### config.mk
export PLATFORM = asap7
export DESIGN_NAME = maxnet_ctrl
export DESIGN_NICKNAME = d
export VERILOG_FILES = /design/src/rtl/maxnet_pkg.sv /design/src/rtl/maxnet_pe.sv /design/src/rtl/maxnet_ctrl.sv
export SDC_FILE = /design/constraint.sdc
export NUM_CORES = 1
export LEC_CHECK = 0
export BUFFER_PORTS_ARGS = -buffer_cell BUFx2_ASAP7_75t_R
export CORE_MARGIN = 2
export CORE_UTILIZATION = 50
export CORNER = BC
export DETAILED_ROUTE_END_ITERATION = 8
export PLACE_DENSITY = 0.79
export SKIP_CTS_REPAIR_TIMING = 1
export SLEW_MARGIN = 30
export SYNTH_ARGS = -nofsm -noshare
export SYNTH_HDL_FRONTEND = slang
export SYNTH_HIERARCHICAL = 1
export SYNTH_MINIMUM_KEEP_SIZE = 0
export SYNTH_SLANG_ARGS = --single-unit
### constraint.sdc
# times in ps, capacitances in fF
create_clock -name CLK -period 570 [get_ports CLK]
set_input_delay 114 -clock CLK [delete_from_list [all_inputs] [get_ports CLK]]
set_output_delay 114 -clock CLK [all_outputs]
set_load 0.5 [all_outputs]
### src/rtl/maxnet_pkg.sv
// Shared types and defaults for the MAXNET winner-take-all controller.
package maxnet_pkg;

  typedef enum logic [1:0] {
    IDLE,
    CHECK,
    ITER,
    DONE
  } state_t;

  localparam int unsigned NCAND             = 4;
  localparam int unsigned W_DEFAULT         = 8;
  localparam int unsigned EPS_SHIFT_DEFAULT = 3;
  localparam int unsigned MAX_ITER_DEFAULT  = 32;

  function automatic logic [2:0] count_nz(input logic [NCAND-1:0] v);
    logic [2:0] n;
    n = '0;
    for (int unsigned i = 0; i < NCAND; i++) begin
      n = n + 3'(v[i]);
    end
    return n;
  endfunction

endpackage

### src/rtl/maxnet_pe.sv
// One candidate's lateral-inhibition update: x - ((S - x) >> EPS_SHIFT), clamped at 0.
module maxnet_pe
  import maxnet_pkg::*;
#(
  parameter int unsigned W         = W_DEFAULT,
  parameter int unsigned EPS_SHIFT = EPS_SHIFT_DEFAULT
) (
  input  logic [W-1:0] x_i,
  input  logic [W+1:0] sum_i,
  output logic [W-1:0] x_o
);

  logic signed [W+2:0] rest;
  logic signed [W+2:0] inh;
  logic signed [W+2:0] res;

  always_comb begin
    rest = $signed({1'b0, sum_i}) - $signed({3'b000, x_i});
    inh  = rest >>> EPS_SHIFT;
    res  = $signed({3'b000, x_i}) - inh;
    x_o  = (res < 0) ? '0 : res[W-1:0];
  end

endmodule

### src/rtl/maxnet_ctrl.sv
// Four-candidate MAXNET winner-take-all search controller.
// Define MAXNET_ITER_COUNT_EN to expose the executed iteration count on iter_cnt.
module maxnet_ctrl
  import maxnet_pkg::*;
#(
  parameter int unsigned W         = W_DEFAULT,
  parameter int unsigned EPS_SHIFT = EPS_SHIFT_DEFAULT,
  parameter int unsigned MAX_ITER  = MAX_ITER_DEFAULT
) (
  input  logic                 CLK,
  input  logic                 CLR,
  input  logic                 start,
  input  logic [NCAND*W-1:0]   in_vec,
  output logic                 busy,
  output logic                 done,
  output logic [1:0]           winner,
`ifdef MAXNET_ITER_COUNT_EN
  output logic                 tie,
  output logic [7:0]           iter_cnt
`else
  output logic                 tie
`endif
);

  state_t                    state_q, state_d;
  logic [NCAND-1:0][W-1:0]   x_q, x_d, x_nxt;
  logic [7:0]                cnt_q, cnt_d;
  logic [1:0]                winner_q, winner_d;
  logic                      tie_q, tie_d;
  logic [W+1:0]              sum;
  logic [NCAND-1:0]          nz_vec;
  logic [2:0]                nz;

  always_comb begin
    sum    = '0;
    nz_vec = '0;
    for (int unsigned i = 0; i < NCAND; i++) begin
      sum       = sum + (W+2)'(x_q[i]);
      nz_vec[i] = |x_q[i];
    end
    nz = count_nz(nz_vec);
  end

  for (genvar g = 0; g < NCAND; g++) begin : g_pe
    maxnet_pe #(
      .W        (W),
      .EPS_SHIFT(EPS_SHIFT)
    ) u_pe (
      .x_i  (x_q[g]),
      .sum_i(sum),
      .x_o  (x_nxt[g])
    );
  end

  // winner/tie change only when a result is produced, so they hold past DONE.
  always_comb begin
    state_d  = state_q;
    x_d      = x_q;
    cnt_d    = cnt_q;
    winner_d = winner_q;
    tie_d    = tie_q;
    case (state_q)
      IDLE: begin
        if (start) begin
          x_d     = in_vec;
          cnt_d   = '0;
          state_d = CHECK;
        end
      end
      CHECK: begin
        if (nz == 3'd1) begin
          tie_d    = 1'b0;
          winner_d = '0;
          for (int unsigned i = 0; i < NCAND; i++) begin
            if (nz_vec[i]) winner_d = 2'(i);
          end
          state_d = DONE;
        end else if (nz == 3'd0 || cnt_q == 8'(MAX_ITER)) begin
          tie_d    = 1'b1;
          winner_d = '0;
          state_d  = DONE;
        end else begin
          state_d = ITER;
        end
      end
      ITER: begin
        x_d     = x_nxt;
        cnt_d   = cnt_q + 8'd1;
        state_d = CHECK;
      end
      DONE:    state_d = IDLE;
      default: state_d = IDLE;
    endcase
  end

  always_ff @(posedge CLK or posedge CLR) begin
    if (CLR) begin
      state_q  <= IDLE;
      x_q      <= '0;
      cnt_q    <= '0;
      winner_q <= '0;
      tie_q    <= 1'b0;
    end else begin
      state_q  <= state_d;
      x_q      <= x_d;
      cnt_q    <= cnt_d;
      winner_q <= winner_d;
      tie_q    <= tie_d;
    end
  end

  assign busy   = (state_q != IDLE);
  assign done   = (state_q == DONE);
  assign winner = winner_q;
  assign tie    = tie_q;
`ifdef MAXNET_ITER_COUNT_EN
  assign iter_cnt = cnt_q;
`endif

endmodule

==> impl_metrics.toml, run 1 <==
[run_status]
run_status = "finished, final reports clean"

[power]
internal_power_mw = 0.107
comb_power_share_pct = 8.2
power.density_mw_per_mm2 = 1430
power.clock.fraction_pct = 46.3
p_seq_share_pct = 45.5
static-leakage-power_nw = 85.2
peakVddDrop_v = 0.00134
switchingPower_mw = 0.0505
power_mw = 0.157
netSwitchingFraction_pct = 32.2

[timing]
unrepaired_setup_endpoints_after_global_routing = "yes"
clock.fmax_mhz = 1760
layout_worst_path_cycle_share_pct = 99.6
finalHoldViolCount = 0
layout_min_cycle_time_ps = 568
fin_worst_skew_ps = 4.28
fin_setup_tns_ps = 0
slew-limit-headroom_pct = 40.9
report.final.slew_viol_count = 0
worst_pin_slew_ps = 189
setup_viol = 0
finalWorstSetupSlack_ps = 2.00

[clocking]
worst_setup_hold_path_clk_slew_ps = 23
htreeDepth = 2
clock_tree_buf_depth = 2
numCtsBuffers = 5
clock_sinks = 45
ctsRootBufferMaster = "BUFx4"
clk_latency_ps = 45
tritoncts = "built"

[yosys]
synthFlopType = "DFFASRHQNx1"
yosysWarningCount = 36
synth.yosys.seq_area_share_pct = 18.2
synth_top_cell_area_share_pct = 18.2
ys_ff_latch = 45
asyncSetResetFlopFracSynth_pct = 100
dominant_cell_by_count_in_the_synthesized_netlist = "INVx1"
synth.cell_area_sq_um = 94.0
netlist_top_cells_count = "INVx1 (114), NAND2x1 (55), OA211x2 (50)"
avgSynthCellArea_sq_um = 0.126
synth_largest_area_cell = "DFFASRHQNx1"
synth_cell_type_count = 46
yosys-top-cells-area = "DFFASRHQNx1 (18%), XNOR2x2 (6.8%), FAx1 (6.3%)"
number_of_instances_in_the_synthesized_netlist = 747

[worst_setup_path]
crit_type = "flip-flop to flip-flop"
cp-start-kind = "flip-flop"
worst-endpoint-arrival_ps = 598
cp-startpoint = "x_q[17]"
cp-end-kind = "flip-flop"
worstPathMaxFanout = 5
critical_path_required_ps = 600
reg2reg_from = "x_q[17]"

[drt]
vias = 7311
drt_first_iter_violations = 149
route.detailed.drc = 0
detailedRoute.firstPassIterationCount = 4
mean_number_of_vias_per_cell = 7.17
final_antenna_net_count = 0
avgRoutedWirePerCell_um = 1.99
detail_route.wirelength_mm = 2.03

[floorplan]
io-pin-count = 40
die_x_um = 17.7
fp-row-count = 50
placeableCoreArea_sq_um = 184
die-height_um = 17.7
dieArea_sq_um = 314
floorplan.initialDensity_pct = 51.2

[global_routing]
grtUsageTotal_pct = 7.34
grt_max_degree = 46
grt_pass1_vias = 6546
grt-ovfl-total = 0
grt_pass1_wl_mm = 3.12

[finish]
antennaDiodeCount = 0
share_of_cells_above_drive_strength_1_pct = 49.7
area.growth.synth_to_final_pct = 17.3
finalNonFillerCells = 1020
finalNetCount = 984
finish.utilization_pct = 60.0

[place]
half_perimeter_wire_length_after_detailed_placement_mm = 1.56
placed_cells = 975
buffer_ports.inserted = 39
place_congestion = 0.575
dpl_worst_slack_ps = -15.7

[hold_path]
holdCritPathClass = "flip-flop to flip-flop"
hold_start = "x_q[26]"

[job]
maxCapViolCount = 0
[through the flow]
stage | hold WS, ps | instance area (sq um)
CTS | 39.7 | 106
finish | 39.8 | 110
global route | 41.4 | 110
global placement | 39.3 | 106
floorplan | 38.0 | 96.0
detailed placement | 39.5 | 106
[power by group through the flow]
| stage | Sequential (mW) | Combinational (mW) | Clock, mW |
|---|---|---|---|
| 5_1_grt | 0.0715 | 0.0139 | 0.0756 |
| 4_1_cts | 0.0715 | 0.0129 | 0.0720 |
| 3_5_place_dp | 0.0739 | 0.0128 | 0 |
| 3_3_place_gp | 0.0739 | 0.0129 | 0 |
| 6_report | 0.0715 | 0.0130 | 0.0727 |
| 2_1_floorplan | 0.0739 | 0.00630 | 0 |
[area by class of cell]
cell class / instances / area (sq um)
Fill cell: 947 / 73.5
Multi-Input combinational cell: 547 / 68.9
Sequential cell: 45 / 17.1
Timing Repair Buffer: 149 / 12.7
Inverter: 127 / 5.90
Tap cell: 100 / 2.92
Tie cell: 45 / 1.97
Clock buffer: 6 / 0.685
Clock inverter: 1 / 0.0875
[flip-flops by register name, indices dropped and copies added (netlist names)]
name / cells
x_q: 32
winner: 2
cnt_q: 8
state_q: 2
tie: 1
[metal layers]
| layer | wire length [um] | part of all wire (%) | track usage [%] | up-vias |
|---|---|---|---|---|
| M1 | - | - | - | 2790 |
| M2 | 692 | 34 | 16.2 | 4082 |
| M3 | 1100 | 54 | 16.7 | 391 |
| M4 | 183 | 9.0 | 0.860 | 46 |
| M5 | 42 | 2.1 | 1.34 | 2 |
| M6 | 5 | 0.25 | 0 | 0 |
| M7 | 0 | 0 | 0 | - |
[cells by family (layout without fill, tap and decap cells)]
logic type      count (synthesis)  after routing  synth area share [%]
compound gates                241            241                  32.7
xor+xnor                       75             78                  12.9
fa+ha+maj                      49             49                  9.09
buf+inv                       157            283                  9.20
flops                          45             45                  18.2
other cells                     1             45                0.0465
simple gates                  179            179                  17.9
[cells in the final DEF, fill, tap and decap left out, types with 6 or more instances in the layout]
cell         Yosys  final
XNOR2x1          4      7
OA222x2          8      8
MAJx2           20     20
FAx1            29     29
XNOR2x2         40     40
OR2x2           24     24
OR3x1           22     22
XOR2x2          30     30
NAND2x1         55     54
AO22x1           6      6
AO31x2          12     12
BUFx3            0    106
AND2x2          30     30
AOI21x1         45     45
AND3x1          11     11
OA31x2           8      8
AO21x1          38     38
BUFx2           21     39
INVx2            9     16
OAI21x1         18     18
OA211x2         50     50
TIEHIx1          1     45
NOR2x1          12     12
DFFASRHQNx1     45     45
INVx1          114    107
OA21x2          29     29
[critical path: stages (launching register included)]
cell and delay (ps):
DFFASRHQNx1 49, INVx2 13, FAx1 33, BUFx3 19, FAx1 29, BUFx3 20, NAND2x2 8, FAx1 23
XNOR2x2 34, XNOR2x2 28, OA222x2 30, OR2x2 17, XNOR2x2 27, FAx1 25, FAx1 31, AO21x1 25
AO21x1 16, AO221x2 31, OA211x2 32, AOI21x1 10, NAND2x1 7, OA211x2 32, AOI21x1 9
[path summary, 6_finish.rpt]
check,slack (ps),end,depth (start not counted)
worst max-delay path,2,x_q[7],22
worst min-delay path,40,x_q[26],1
worst max register to register,2,x_q[7],22
worst min register to register,40,x_q[26],1
max in group asynchronous,438,x_q[1],3
min in group asynchronous,89,x_q[30],3
(Power assumes the default switching activity.)
==> run 2: changes to the inputs <==
--- a/config.mk
+++ b/config.mk
@@ -11,5 +11,5 @@
 export CORNER = BC
 export DETAILED_ROUTE_END_ITERATION = 8
-export PLACE_DENSITY = 0.79
+export PLACE_DENSITY = 0.8
 export SKIP_CTS_REPAIR_TIMING = 1
 export SLEW_MARGIN = 30
==> constraint.sdc (replaced) <==
# times in ps, capacitances in fF
create_clock -name CLK -period 570 [get_ports CLK]
set_input_delay 114 -clock CLK [delete_from_list [all_inputs] [get_ports CLK]]
set_output_delay 114 -clock CLK [all_outputs]
set_load 2 [all_outputs]
==> run 2 against run 1 <==
Compared with the run above:
- design area is 0.37% higher
- first-iteration DRC count up 46%
- fmax grew 0.90%
- highest routed layer is now M5
- sequential cell count unchanged
- register-to-register slack improved by 5 ps
- clock-buffer cell count did not move
- sequential power hardly changed
- clock power fell by 3.3%
- sequential share of layout area decreased by 0.057 points
- total power decreased by 1.6%
==> impl_metrics.toml, run 2 (same netlist as run 1, synthesis figures left out) <==
[timing]
fin_worst_skew_ps = 4.00
layout_worst_path_cycle_share_pct = 98.8
worst_pin_slew_ps = 130
setup_viol = 0
report.final.slew_viol_count = 0
finalHoldViolCount = 0
clock.fmax_mhz = 1780
slew-limit-headroom_pct = 59.4
unrepaired_setup_endpoints_after_global_routing = "yes"
layout_min_cycle_time_ps = 563

[power]
static-leakage-power_nw = 86.5
power.density_mw_per_mm2 = 1400
peakVddDrop_v = 0.00137

[worst_setup_path]
cp-startpoint = "x_q[17]"
worst-endpoint-arrival_ps = 593
cp-start-kind = "flip-flop"
crit_end = "x_q[7]"
worst-r2r-setup-slack_ps = 7
reg2regPathDepth = 23
critical_path.reg2reg.endpoint = "x_q[7]"
worstPathMaxFanout = 6
crit_type = "flip-flop to flip-flop"
critical_path_required_ps = 600
cp-end-kind = "flip-flop"
reg2reg_from = "x_q[17]"

[run_status]
run_status = "finished, final reports clean"

[drt]
detailedRoute.firstPassIterationCount = 4
final_antenna_net_count = 0
detail_route.wirelength_mm = 2.04
avgRoutedWirePerCell_um = 2.00
mean_number_of_vias_per_cell = 7.16
vias = 7322
m4_wirelength_um = 214
route.detailed.drc = 0
wl_m3_mm = 1.11
drt_first_iter_violations = 217
detail_route.wirelength.m2_um = 669

[finish]
fillcell_total = 934
finish.utilization_pct = 60.2
antennaDiodeCount = 0
finalInstanceArea_sq_um = 111
area.growth.synth_to_final_pct = 17.7
regMostFlops = "x_q"
biggestRegsByFlops = "x_q x32, cnt_q x8"
final_cell_mix = "INVx1 (107), BUFx3 (107), NAND2x1 (54)"
finalNonFillerCells = 1022
largest_reg_flops = 32
share_of_cells_above_drive_strength_1_pct = 50.0
finalNetCount = 985

[global_routing]
grt_max_degree = 71
grt_pass1_vias = 6446
top_usage_layer = "M3"
grt_pass1_wl_mm = 3.15
gr_util_m3_pct = 16.6
globalRoutem2Util_pct = 16.3
grt-ovfl-total = 0
grtUsageTotal_pct = 7.44
m4_track_demand_over_resource_in_global_routing_pct = 1.22

[floorplan]
die_x_um = 17.7
io-pin-count = 40
placeableCoreArea_sq_um = 184
floorplan.initialDensity_pct = 51.2
die-height_um = 17.7
dieArea_sq_um = 314
fp-row-count = 50

[place]
place_congestion = 0.582
placedInstanceArea_sq_um = 106
half_perimeter_wire_length_after_detailed_placement_mm = 1.56
buffer_ports.inserted = 39
placed_cells = 977

[clocking]
ctsRootBufferMaster = "BUFx4"
tritoncts = "built"
htreeDepth = 2
numCtsBuffers = 5
clock_sinks = 45
clock_tree_buf_depth = 2
clk_latency_ps = 46
worst_setup_hold_path_clk_slew_ps = 22

[job]
maxCapViolCount = 0

[hold_path]
holdCritPathClass = "flip-flop to flip-flop"
## run 2: worst min path at each step
stage | from | endpoint | cells past startpoint
3_3_place_gp | x_q[26] | x_q[26] | 1
5_1_grt | tie | tie | 1
2_1_floorplan | x_q[26] | x_q[26] | 1
3_5_place_dp | x_q[26] | x_q[26] | 1
4_1_cts | x_q[26] | x_q[26] | 1
6_report | tie | tie | 1
## run 2: cell type report
type	instances	area [sq um]	area share, %
Sequential cell	45	17.1	15.4
Inverter	127	5.90	5.34
Clock buffer	6	0.583	0.527
Timing Repair Buffer	151	13.3	12.0
Tie cell	45	1.97	1.78
Multi-Input combinational cell	546	68.7	62.1
Clock inverter	2	0.175	0.158
Tap cell	100	2.92	2.64
## run 2: worst max-delay path, stage by stage (launching register included)
cell and delay [ps]:
DFFASRHQNx1 48, INVx2 13, FAx1 32, BUFx3 18
FAx1 29, BUFx3 20, NAND2x2 11, FAx1 19
XNOR2x2 28, XNOR2x2 34, BUFx3 17, MAJx2 19
OR2x2 19, XNOR2x2 22, FAx1 25, FAx1 31
AO21x1 25, AO21x1 17, AO221x2 31, OA211x2 30
AOI21x1 10, NAND2x1 6, OA211x2 29, AOI21x1 10
## run 2: layer usage
| metal | share of wire [%] | vias up |
|---|---|---|
| M5 | 2.3 | 0 |
| M3 | 54 | 421 |
| M7 | 0 | - |
| M1 | - | 2789 |
| M6 | 0 | 0 |
| M2 | 33 | 4062 |
| M4 | 10 | 50 |
## run 2: power by group
group          internal (mW)  switching, mW  leakage [nW]
sequential            0.0715              0          4.77
clock                 0.0259         0.0445         0.554
combinational        0.00483        0.00803          81.2
## run 2: through the flow
stage               setup WS, ps  hold slack [ps]  TNS (ps)  total power, mW
floorplan                  -60.9             38.0     -1467           0.0802
global placement           -7.55             39.2     -39.2           0.0867
detailed placement         -15.7             39.6      -185           0.0867
CTS                        -19.8             39.9      -282            0.154
global route               -9.06             41.3     -68.2            0.159
finish                      7.07             40.1         0            0.155
==> run 3: changes to the inputs <==
Settings changed: PLACE_DENSITY 0.8 to 0.77.
Clock period 570 ps to 670 ps, I/O delays scaled along.
==> run 3 against run 2 <==
Compared with the run above:
- worst hold slack got worse by 0.67 ps
- combinational power shrank 16%
- clock skew grew 0.10 ps
- highest routed layer unchanged
- critical path type unchanged
- first-iteration DRC count shrank 49%
==> impl_metrics.toml, run 3 (same netlist as run 1, synthesis figures left out) <==
[timing]
worst_pin_slew_ps = 136
clock.fmax_mhz = 1550
finalHoldViolCount = 0
hold_slack_ps = 39.5
unrepaired_setup_endpoints_after_global_routing = "no"
fin_worst_skew_ps = 4.10
finalWorstSetupSlack_ps = 23.9
setup_viol = 0
layout_min_cycle_time_ps = 646
fin_setup_tns_ps = 0
report.final.slew_viol_count = 0
slew-limit-headroom_pct = 57.4
layout_worst_path_cycle_share_pct = 96.4

[drt]
detail_route.wirelength.m2_um = 682
drt_first_iter_violations = 110
detailedRoute.firstPassIterationCount = 4
final_antenna_net_count = 0
mean_number_of_vias_per_cell = 7.35
detail_route.wirelength_mm = 1.83
avgRoutedWirePerCell_um = 1.99
m4_wirelength_um = 151
wl_m3_um = 947
route.detailed.drc = 0
vias = 6745

[clocking]
numCtsBuffers = 5
tritoncts = "built"
clock_sinks = 45
ctsRootBufferMaster = "BUFx4"
clk_latency_ps = 45
worst_setup_hold_path_clk_slew_ps = 22
clock_tree_buf_depth = 2
htreeDepth = 2

[finish]
area.growth.synth_to_final_pct = 6.89
largest_reg_flops = 32
final_common_cell = "INVx1"
share_of_cells_above_drive_strength_1_pct = 42.3
regMostFlops = "x_q"
biggestRegsByFlops = "x_q x32, cnt_q x8"
antennaDiodeCount = 0
finish.utilization_pct = 54.7
final_cell_mix = "INVx1 (114), NAND2x1 (55), OA211x2 (50)"
finalNonFillerCells = 918
finalNetCount = 881
finalInstanceArea_sq_um = 100

[floorplan]
placeableCoreArea_sq_um = 184
io-pin-count = 40
die_x_um = 17.7
floorplan.initialDensity_pct = 51.2
dieArea_sq_um = 314
die-height_um = 17.7
fp-row-count = 50

[power]
peakVddDrop_v = 0.000863
comb_power_share_pct = 8.3
switchingPower_mw = 0.0442
internal_power_mw = 0.0868
static-leakage-power_nw = 71.4
power.density_mw_per_mm2 = 1300
netSwitchingFraction_pct = 33.7
p_seq_share_pct = 46.4
power_mw = 0.131
power.clock.fraction_pct = 45.3

[place]
buffer_ports.inserted = 39
placed_cells = 910
dpl_worst_slack_ps = 32.3
half_perimeter_wire_length_after_detailed_placement_mm = 1.45
place_congestion = 0.580
placedInstanceArea_sq_um = 99.7

[global_routing]
grt_pass1_vias = 6149
grt_pass1_wl_mm = 3.03
grtUsageTotal_pct = 7.08
grt-ovfl-total = 0
grt_max_degree = 46

[worst_setup_path]
cp-end-kind = "flip-flop"
worstPathCellList = "INVx1 > FAx1 > INVx1 > FAx1 > FAx1 > XNOR2x2 > XNOR2x2 > OA222x2 > OR2x2 > XNOR2x2 > FAx1 > FAx1 > AO21x1 > AO21x1 > AO221x1 > OA211x2 > AOI21x1 > NAND2x1 > OA211x2 > AOI21x1"
worst-r2r-setup-slack_ps = 24
crit_path_max_incr_delay_ps = 65
critPathSlowestCell = "FAx1"
worst_path_most_repeated_cell = "FAx1"
critical_path_required_ps = 700
cp_top_family = "adder cells"
worst-endpoint-arrival_ps = 676
worstPathMaxFanout = 12
critPathBufInv = 2
cp-start-kind = "flip-flop"
crit_type = "flip-flop to flip-flop"

[hold_path]
holdCritPathClass = "flip-flop to flip-flop"

[run_status]
run_status = "finished, final reports clean"

[job]
maxCapViolCount = 0
[run 3: cell count changes in the layout (fill, tap and decap cells not counted), sizes merged]
cell and delta:
BUF -102, XNOR2 -2
[run 3: power by group through the flow]
stage | combinational [mW] | clock [mW] | sequential [mW]
2_1_floorplan | 0.00537 | 0 | 0.0629
3_3_place_gp | 0.0109 | 0 | 0.0629
3_5_place_dp | 0.0109 | 0 | 0.0629
4_1_cts | 0.0109 | 0.0596 | 0.0608
5_1_grt | 0.0117 | 0.0629 | 0.0608
6_report | 0.0109 | 0.0593 | 0.0608
[run 3: layout make-up]
cell class | instances | area, sq um
fill | 1012 | 83.3
clock inverter | 2 | 0.175
clock buffer | 6 | 0.583
timing repair buffer | 49 | 3.72
inverter | 127 | 5.80
sequential | 45 | 17.1
tap | 100 | 2.92
tie | 45 | 1.97
multi-input combinational | 544 | 68.2
[run 3: final timing paths]
check	startpoint	to	cells after the start
hold reg to reg	x_q[10]	x_q[10]	1
setup / recovery	x_q[18]	x_q[15]	20
hold / removal	x_q[10]	x_q[10]	1
min in group asynchronous	CLR	x_q[27]	3
max in group asynchronous	CLR	x_q[8]	3
setup reg to reg	x_q[18]	x_q[15]	20
[run 3: worst register-to-register path, stage delays in order (launching register included)]
cell         delay [ps]
DFFASRHQNx1          52
INVx1                30
FAx1                 39
INVx1                14
FAx1                 65
FAx1                 40
XNOR2x2              31
XNOR2x2              34
OA222x2              37
OR2x2                19
XNOR2x2              28
FAx1                 32
FAx1                 36
AO21x1               26
AO21x1               17
AO221x1              38
OA211x2              39
AOI21x1              11
NAND2x1               6
OA211x2              29
AOI21x1               9
[run 3: routing by layer]
layer	part of all wire (%)	GRT usage, %
M2	37	16.3
M6	0	0
M5	2.6	1.57
M3	52	15.1
M4	8.3	1.20
M7	0	0
